==> src/rtl/mem_data_access_ctrl_pkg.sv <==
// Shared types for the MEM-stage data-bus access controller: FSM state
// encodings and bus access size codes.
package mem_data_access_ctrl_pkg;

    typedef enum logic [2:0] {
        ST_IDLE  = 3'd0,
        ST_ADDR  = 3'd1,
        ST_DATA  = 3'd2,
        ST_DONE  = 3'd3,
        ST_DRAIN = 3'd4
    } state_e;

    localparam logic [1:0] SIZE_B = 2'd0;
    localparam logic [1:0] SIZE_H = 2'd1;
    localparam logic [1:0] SIZE_W = 2'd2;

endpackage

==> src/rtl/mem_data_access_ctrl_if.sv <==
// SRAM-like data bus between the MEM-stage access controller (master) and
// the data memory (slave).
interface mem_data_access_ctrl_if #(
    parameter int ADDR_W = 32,
    parameter int DATA_W = 32
);

    logic              data_req;
    logic              data_wr;
    logic [1:0]        data_size;
    logic [ADDR_W-1:0] data_addr;
    logic [3:0]        data_wstrb;
    logic [DATA_W-1:0] data_wdata;
    logic              data_addr_ok;
    logic              data_data_ok;
    logic [DATA_W-1:0] data_rdata;

    modport master (
        output data_req,
        output data_wr,
        output data_size,
        output data_addr,
        output data_wstrb,
        output data_wdata,
        input  data_addr_ok,
        input  data_data_ok,
        input  data_rdata
    );

    modport slave (
        input  data_req,
        input  data_wr,
        input  data_size,
        input  data_addr,
        input  data_wstrb,
        input  data_wdata,
        output data_addr_ok,
        output data_data_ok,
        output data_rdata
    );

endinterface

==> src/rtl/mem_data_access_ctrl.sv <==
// MEM-stage data-memory access sequencer: issues one bus access at a time,
// stalls EX/MEM while it is outstanding, and parks load data until MEM advances.
module mem_data_access_ctrl
    import mem_data_access_ctrl_pkg::*;
#(
    parameter int ADDR_W = 32,
    parameter int DATA_W = 32
) (
    input  logic                  clock_i,
    input  logic                  reset_i,
    input  logic                  req_read_i,
    input  logic                  req_write_i,
    input  logic [ADDR_W-1:0]     req_addr_i,
    input  logic [DATA_W-1:0]     req_wdata_i,
    input  logic [3:0]            req_wstrb_i,
    input  logic [1:0]            req_size_i,
    input  logic                  advance_i,
    input  logic                  exception_i,
    mem_data_access_ctrl_if.master bus,
    output logic                  data_stall_o,
    output logic [DATA_W-1:0]     rdata_o,
    output logic                  rdata_valid_o
);

    state_e            state_r;
    logic [DATA_W-1:0] rdata_r;
    logic              has_req_s;
    logic              req_s;
    logic              stall_s;
    logic              resp_rd_s;

    // A killed instruction never counts as a live request.
    always_comb begin
        has_req_s = (req_read_i | req_write_i) & ~exception_i;
    end

    // Access sequencing FSM and load-data latch.
    always_ff @(posedge clock_i or posedge reset_i) begin
        if (reset_i) begin
            state_r <= ST_IDLE;
            rdata_r <= '0;
        end else begin
            case (state_r)
                ST_IDLE: begin
                    if (has_req_s && bus.data_addr_ok) begin
                        state_r <= ST_DATA;
                    end else if (has_req_s) begin
                        state_r <= ST_ADDR;
                    end else begin
                        state_r <= ST_IDLE;
                    end
                end
                ST_ADDR: begin
                    if (exception_i && bus.data_addr_ok) begin
                        state_r <= ST_DRAIN;
                    end else if (exception_i) begin
                        state_r <= ST_IDLE;
                    end else if (bus.data_addr_ok) begin
                        state_r <= ST_DATA;
                    end else begin
                        state_r <= ST_ADDR;
                    end
                end
                ST_DATA: begin
                    if (bus.data_data_ok && exception_i) begin
                        state_r <= ST_IDLE;
                    end else if (bus.data_data_ok) begin
                        if (req_read_i) begin
                            rdata_r <= bus.data_rdata;
                        end else begin
                            rdata_r <= rdata_r;
                        end
                        state_r <= advance_i ? ST_IDLE : ST_DONE;
                    end else if (exception_i) begin
                        state_r <= ST_DRAIN;
                    end else begin
                        state_r <= ST_DATA;
                    end
                end
                // Completed access parks here so it is never reissued.
                ST_DONE: begin
                    if (advance_i || exception_i) begin
                        state_r <= ST_IDLE;
                    end else begin
                        state_r <= ST_DONE;
                    end
                end
                ST_DRAIN: begin
                    if (bus.data_data_ok) begin
                        state_r <= ST_IDLE;
                    end else begin
                        state_r <= ST_DRAIN;
                    end
                end
                default: begin
                    state_r <= ST_IDLE;
                end
            endcase
        end
    end

    // Per-state bus request and raw stall before exception masking.
    always_comb begin
        req_s   = 1'b0;
        stall_s = 1'b0;
        case (state_r)
            ST_IDLE: begin
                req_s   = has_req_s;
                stall_s = has_req_s;
            end
            ST_ADDR: begin
                req_s   = ~exception_i;
                stall_s = 1'b1;
            end
            ST_DATA: begin
                req_s   = 1'b0;
                stall_s = ~bus.data_data_ok;
            end
            ST_DONE: begin
                req_s   = 1'b0;
                stall_s = 1'b0;
            end
            ST_DRAIN: begin
                req_s   = 1'b0;
                stall_s = has_req_s;
            end
            default: begin
                req_s   = 1'b0;
                stall_s = 1'b0;
            end
        endcase
    end

    // Bus fields pass straight through; the stall releases in the data_ok cycle.
    always_comb begin
        bus.data_req   = req_s;
        bus.data_wr    = req_write_i;
        bus.data_size  = req_size_i;
        bus.data_addr  = req_addr_i;
        bus.data_wstrb = req_wstrb_i;
        bus.data_wdata = req_wdata_i;
        data_stall_o   = stall_s & ~exception_i;
    end

    // Load result: live bus data in the response cycle, latch otherwise.
    always_comb begin
        resp_rd_s     = (state_r == ST_DATA) & bus.data_data_ok & req_read_i;
        rdata_o       = resp_rd_s ? bus.data_rdata : rdata_r;
        rdata_valid_o = (resp_rd_s & ~exception_i)
                      | ((state_r == ST_DONE) & req_read_i);
    end

endmodule

==> src/flat_wrapper.sv <==
// flat-port wrapper written by rule: the top's interface ports become plain ports
module mem_data_access_ctrl_flat import mem_data_access_ctrl_pkg::*;
#(
    parameter int ADDR_W = 32,
    parameter int DATA_W = 32
)
  (clock_i, reset_i, req_read_i, req_write_i, req_addr_i, req_wdata_i, req_wstrb_i, req_size_i, advance_i, exception_i, data_stall_o, rdata_o, rdata_valid_o, bus_data_req, bus_data_wr, bus_data_size, bus_data_addr, bus_data_wstrb, bus_data_wdata, bus_data_addr_ok, bus_data_data_ok, bus_data_rdata);
  mem_data_access_ctrl_if #(.ADDR_W(ADDR_W), .DATA_W(DATA_W)) bus_i ();
  input  logic clock_i;
  input  logic reset_i;
  input  logic req_read_i;
  input  logic req_write_i;
  input  logic [ADDR_W-1:0] req_addr_i;
  input  logic [DATA_W-1:0] req_wdata_i;
  input  logic [3:0] req_wstrb_i;
  input  logic [1:0] req_size_i;
  input  logic advance_i;
  input  logic exception_i;
  output logic data_stall_o;
  output logic [DATA_W-1:0] rdata_o;
  output logic rdata_valid_o;
  output wire logic [$bits(bus_i.data_req)-1:0] bus_data_req;
  output wire logic [$bits(bus_i.data_wr)-1:0] bus_data_wr;
  output wire logic [$bits(bus_i.data_size)-1:0] bus_data_size;
  output wire logic [$bits(bus_i.data_addr)-1:0] bus_data_addr;
  output wire logic [$bits(bus_i.data_wstrb)-1:0] bus_data_wstrb;
  output wire logic [$bits(bus_i.data_wdata)-1:0] bus_data_wdata;
  input wire logic [$bits(bus_i.data_addr_ok)-1:0] bus_data_addr_ok;
  input wire logic [$bits(bus_i.data_data_ok)-1:0] bus_data_data_ok;
  input wire logic [$bits(bus_i.data_rdata)-1:0] bus_data_rdata;
  assign bus_data_req = bus_i.data_req;
  assign bus_data_wr = bus_i.data_wr;
  assign bus_data_size = bus_i.data_size;
  assign bus_data_addr = bus_i.data_addr;
  assign bus_data_wstrb = bus_i.data_wstrb;
  assign bus_data_wdata = bus_i.data_wdata;
  assign bus_i.data_addr_ok = bus_data_addr_ok;
  assign bus_i.data_data_ok = bus_data_data_ok;
  assign bus_i.data_rdata = bus_data_rdata;
  mem_data_access_ctrl #(.ADDR_W(ADDR_W), .DATA_W(DATA_W)) u_core (.clock_i(clock_i), .reset_i(reset_i), .req_read_i(req_read_i), .req_write_i(req_write_i), .req_addr_i(req_addr_i), .req_wdata_i(req_wdata_i), .req_wstrb_i(req_wstrb_i), .req_size_i(req_size_i), .advance_i(advance_i), .exception_i(exception_i), .bus(bus_i), .data_stall_o(data_stall_o), .rdata_o(rdata_o), .rdata_valid_o(rdata_valid_o));
endmodule
==> config.mk <==
export PLATFORM = ihp-sg13g2
export DESIGN_NAME = mem_data_access_ctrl_flat
export DESIGN_NICKNAME = d
export VERILOG_FILES = /design/src/rtl/mem_data_access_ctrl_pkg.sv /design/src/rtl/mem_data_access_ctrl_if.sv /design/src/rtl/mem_data_access_ctrl.sv /design/src/flat_wrapper.sv
export SDC_FILE = /design/constraint.sdc
export NUM_CORES = 1
export LEC_CHECK = 0
export BUFFER_PORTS_ARGS = -buffer_cell sg13g2_buf_2
export CAP_MARGIN = 10
export CORE_MARGIN = 20
export CORE_UTILIZATION = 41
export CTS_BUF_LIST = sg13g2_buf_8
export CTS_CLUSTER_DIAMETER = 100
export DETAILED_ROUTE_END_ITERATION = 8
export PLACE_DENSITY_LB_ADDON = 0.3
export REMOVE_ABC_BUFFERS = 1
export SLEW_MARGIN = 40
export SYNTH_ARGS = -nofsm -noshare
export SYNTH_HDL_FRONTEND = slang
export SYNTH_SLANG_ARGS = --single-unit
export TNS_END_PERCENT = 50
==> constraint.sdc <==
create_clock -name clock_i -period 1.2 [get_ports clock_i]
set_input_delay 0.18 -clock clock_i [delete_from_list [all_inputs] [get_ports clock_i]]
set_output_delay 0.18 -clock clock_i [all_outputs]
set_load 0.01 [all_outputs]
== After elaboration in Yosys (flattened, before gate mapping) ==
Index checks and enable logic that the tools add are counted.

* Reduce and logical (&&, ||, !) cells: 7
* Mux-type cells: 15
* Eq/ne operators: 4
* Bitwise gates (word level): 11

{| class="wikitable"
|+ Operators with widths
! operator !! count
|-
| 32-bit 2-to-1 mux || 1
|-
| 3-bit 2-to-1 mux || 7
|-
| 3-bit case mux with 5 select lines || 1
|-
| 1-bit bitwise AND || 6
|-
| 3-bit by 2-bit equality test with 1-bit output, second input constant || 2
|-
| 2-bit 2-to-1 mux || 3
|-
| 4-bit AND reduction || 1
|-
| 3-bit by 1-bit equality test with 1-bit output, second input constant || 1
|-
| 3-bit equality test, second input constant || 1
|-
| 1-bit logical AND || 3
|-
| 3-bit logical NOT || 1
|-
| 1-bit inverter || 3
|-
| 1-bit case mux with 3 select lines || 1
|-
| 1-bit bitwise OR || 2
|-
| 1-bit case mux with 2 select lines || 1
|-
| 2-bit OR reduction || 1
|-
| 1-bit logical OR || 1
|-
| 1-bit 2-to-1 mux || 1
|}

* Bits in registers: 35
* Logic and storage cells: 39
* Bits of input ports: 110
* Output and inout bits: 106

== Logic depth before layout (Yosys ltp) ==
* Word-level depth: 5
* Depth in mapped cells: 6
* Mapped depth without buffers: 3

== Worst setup path before layout ==
OpenSTA, ideal clock, no wires.

* Path type: register to register
* From: register u_core.state_r[2]
* To: register u_core.rdata_r[0]
* Stages on the path, launching flop included: 5
* Buffers on the path: 1
* Slack: 0.100 ns
* Clock period less this slack: 1.100 ns
* Required time: 1.078 ns
* Arrival time: 0.978 ns
* Path through: dfrbpq_1 > nand2b_2 > nor4_2 > buf_8 > mux2_1

* Cells in the longest elaborated chain, start to end: 2

{| class="wikitable"
|+ RTL lines
! element !! RTL line !! text
|-
| from (decl) || mem_data_access_ctrl.sv:25 || <nowiki>state_e state_r;</nowiki>
|-
| from (signal assigned) || mem_data_access_ctrl.sv:73 || <nowiki>state_r <= advance_i ? ST_IDLE : ST_DONE;</nowiki>
|-
| 3-bit by 2-bit equality test with 1-bit output || mem_data_access_ctrl.sv:43 || <nowiki>case (state_r)</nowiki>
|-
| 4-bit AND reduction (no source line) || n/a ||
|-
| to (signal assigned) || mem_data_access_ctrl.sv:69 || <nowiki>rdata_r <= bus.data_rdata;</nowiki>
|-
| to (signal assigned) || mem_data_access_ctrl.sv:71 || <nowiki>rdata_r <= rdata_r;</nowiki>
|-
| to (decl) || mem_data_access_ctrl.sv:26 || <nowiki>logic [DATA_W-1:0] rdata_r;</nowiki>
|}

Every way passes these cells.
A chain may end at the register's enable or synchronous reset.

== Worst setup path after layout ==
* From: register u_core.state_r[1]
* To: output port rdata_o[17]

* Cells in the longest elaborated chain, start to end: 4

{| class="wikitable"
|+ RTL lines
! element !! RTL line !! text
|-
| 3-bit by 2-bit equality test with 1-bit output || mem_data_access_ctrl.sv:147 || <nowiki>resp_rd_s = (state_r == ST_DATA) & bus.data_data_ok & req_read_i;</nowiki>
|-
| 1-bit bitwise AND (2 in series) || mem_data_access_ctrl.sv:147 ||
|-
| 32-bit 2-to-1 mux || mem_data_access_ctrl.sv:148 || <nowiki>rdata_o = resp_rd_s ? bus.data_rdata : rdata_r;</nowiki>
|-
| to (decl) || flat_wrapper.sv:20 || <nowiki>output logic [DATA_W-1:0] rdata_o;</nowiki>
|}

Every way passes these cells.

==> results.cfg <==
[grt]
grt_usage = 0.0853
grt_max_degree = 9
grt_pass1_vias = 1805
antenna_found_initial = 0
grt_pass1_wl_um = 15300
overflow = 0

[worst_setup_path]
crit_fanout = 8
worst_path_largest_cell_delay_ps = 180
cp.required_ps = 1020
worstPathArrival_ps = 1090
cp_slowest_cell = dfrbpq_2
start_kind = flip-flop
worstRegToRegCells = 5
crit_type = reg2out
cp_cell_sequence = nor2b_2 -> nand4_1 -> buf_8 -> buf_16 -> mux2_1 -> buf_2
r2r-start = u_core.state_r[2]$_DFF_PP0_
endpoint_kind = output port
r2r_end = u_core.rdata_r[9]$_DFFE_PP0P_
regToRegSetupSlack_ps = 120

[clocking]
cts_hold_buffers = 0
clock_path_buffers = 2
ctsHtreeMaxLevel = 3
clockRootBuffer = buf_8
tritoncts = built
path_clk_slew_ps = 30
cts.sinks = 35
clkLatencyLatePin_ps = 170
cts_buffers = 9

[die]
io_pins = 216
row_count = 24
taps = 0
dieWidth_um = 137
core_sq_um = 8710
die_height_um = 137
initial_utilization = 0.439
die-area_sq_um = 18700

[route]
num_vias = 1557
routed_wirelength_um = 11800
first_iter_violations = 51
vias_per_cell = 6.33
drt_first_pass_iters = 4
wl_per_cell_um = 48.1
postRouteAntennaNets = 0
drc = 0

[yosys]
synth_area_sq_um = 3820
synthTopCellsByCount = 72 x buf_1, 61 x mux2_1, 35 x dfrbpq_1, 6 x inv_1, 4 x buf_4
synth.largest_area_cell = dfrbpq_1
netlist_instances = 209
synthTopCellsByArea = dfrbpq_1 45%, mux2_1 29%, buf_1 14%
synth_most_common_cell = buf_1
synth_area_per_cell_sq_um = 18.3
ys_seq_elements = 35
synth_top_area_share = 0.448
ys_types = 23
ys_seq_area_frac = 0.448
ys.warnings.count = 1
synthFlopType = dfrbpq_1

[layout]
nets = 353
final_cells = 246
diodes = 0
nFillCells = 499
fin_util = 0.519
drive_above_1_share = 0.455
final_area_sq_um = 4520
area_growth_pct = 18.2

[outcome]
violations = setup timing
status = complete, but fails checks

[sta]
tightest_slew_ps = 262
fin_skew_ps = 1.40
fanout_violations = 0
period_needed_ps = 1270
hold_viol_final = 0
worst_slack_ps = -73.1
grt_setup_unrepaired = yes
fmax_mhz = 786
drv_slew = 0
setup_viol = 32
min_period_over_period = 1.06
slew_headroom = 0.896

[placed_design]
place_area_sq_um = 4110
port_buffers = 75
dp.cells = 228
dp_hpwl_um = 9880
place_congestion = 0.512

[worst_hold_path]
hold_start = bus_data_rdata[4]
hold_depth = 2
hp-class = in2reg
hold-path-endpoint = u_core.rdata_r[4]$_DFFE_PP0P_

[pwr]
peakVddDrop_mv = 5.35
p_leak_nw = 295
power.density_nw_per_um2 = 955

[run]
maxCapViolations = 0
-- power by group --
part,switching (mW),internal (mW)
sequential,0.134,2.17
clock,0.330,0.562
combinational,0.412,0.706
total,0.876,3.44
-- final cells by class --
class | instances | area (sq um) | area share
sequential | 35 | 1720 | 0.381
multi-input combinational | 89 | 1430 | 0.316
timing repair buffer | 102 | 1100 | 0.242
clock buffer | 9 | 212 | 0.0470
inverter | 6 | 34.5 | 0.00763
clock inverter | 5 | 27.2 | 0.00602
-- routing by layer --
metal / vias to the layer above / routed length (um) / part of all wire / global-route usage
Metal1: 741 / - / - / -
Metal2: 714 / 4360 / 0.37 / 0.133
Metal3: 58 / 5510 / 0.47 / 0.148
Metal4: 44 / 178 / 0.015 / 0.00359
Metal5: - / 1780 / 0.15 / 0.0487
-- timing repair --
| action | CTS | global route |
|---|---|---|
| endpoints found under the setup margin | 33 | 34 |
| gates resized for setup | 17 | 4 |
| pin swaps | 2 | 0 |
| setup buffers | 5 | 0 |
-- state kept, by name (all words and copies together), names as in the netlist --
name,cells
u_core.state_r,3
u_core.rdata_r,32
-- stage by stage --
stage	total power, mW	hold slack [ps]	worst slack [ps]	TNS (ps)
global placement	3.42	311	75.8	0
global route	4.51	190	-141	-3790
floorplan	2.93	285	-1120	-56970
CTS	4.36	197	-50.9	-958
detailed placement	3.42	311	12.0	0
finish	4.32	205	-73.1	-1440
-- worst max-delay path by stage --
stage	from	to	slack, ps
after floorplan	u_core.state_r[1]$_DFF_PP0_	rdata_o[0]	-1120
after global placement	u_core.state_r[2]$_DFF_PP0_	u_core.rdata_r[9]$_DFFE_PP0P_	80
after detailed placement	u_core.state_r[1]$_DFF_PP0_	rdata_o[9]	10
after CTS	u_core.state_r[1]$_DFF_PP0_	rdata_o[17]	-50
after global routing	u_core.state_r[1]$_DFF_PP0_	rdata_o[6]	-140
final	u_core.state_r[1]$_DFF_PP0_	rdata_o[17]	-70
-- kinds of logic after synthesis --
kind of cell / synth area share
buf+inv: 0.179
mux: 0.305
flops: 0.448
simple gates: 0.0503
compound gates: 0.0176
-- critical path, delay by kind of cell (launching register included) --
kind	cells	cell delay [ps]
DFF	1	180
buffers and inverters	3	330
muxes	1	140
and+or+nand+nor	2	270
-- cell usage in the layout, fill, tap and decap left out, types with 3 or more instances in the layout --
cell / instances
mux2_1: 61
buf_2: 81
mux2_2: 3
buf_1: 9
dfrbpq_1: 32
buf_8: 19
nor2_1: 3
dfrbpq_2: 3
inv_1: 10
(Power assumes the default switching activity.)
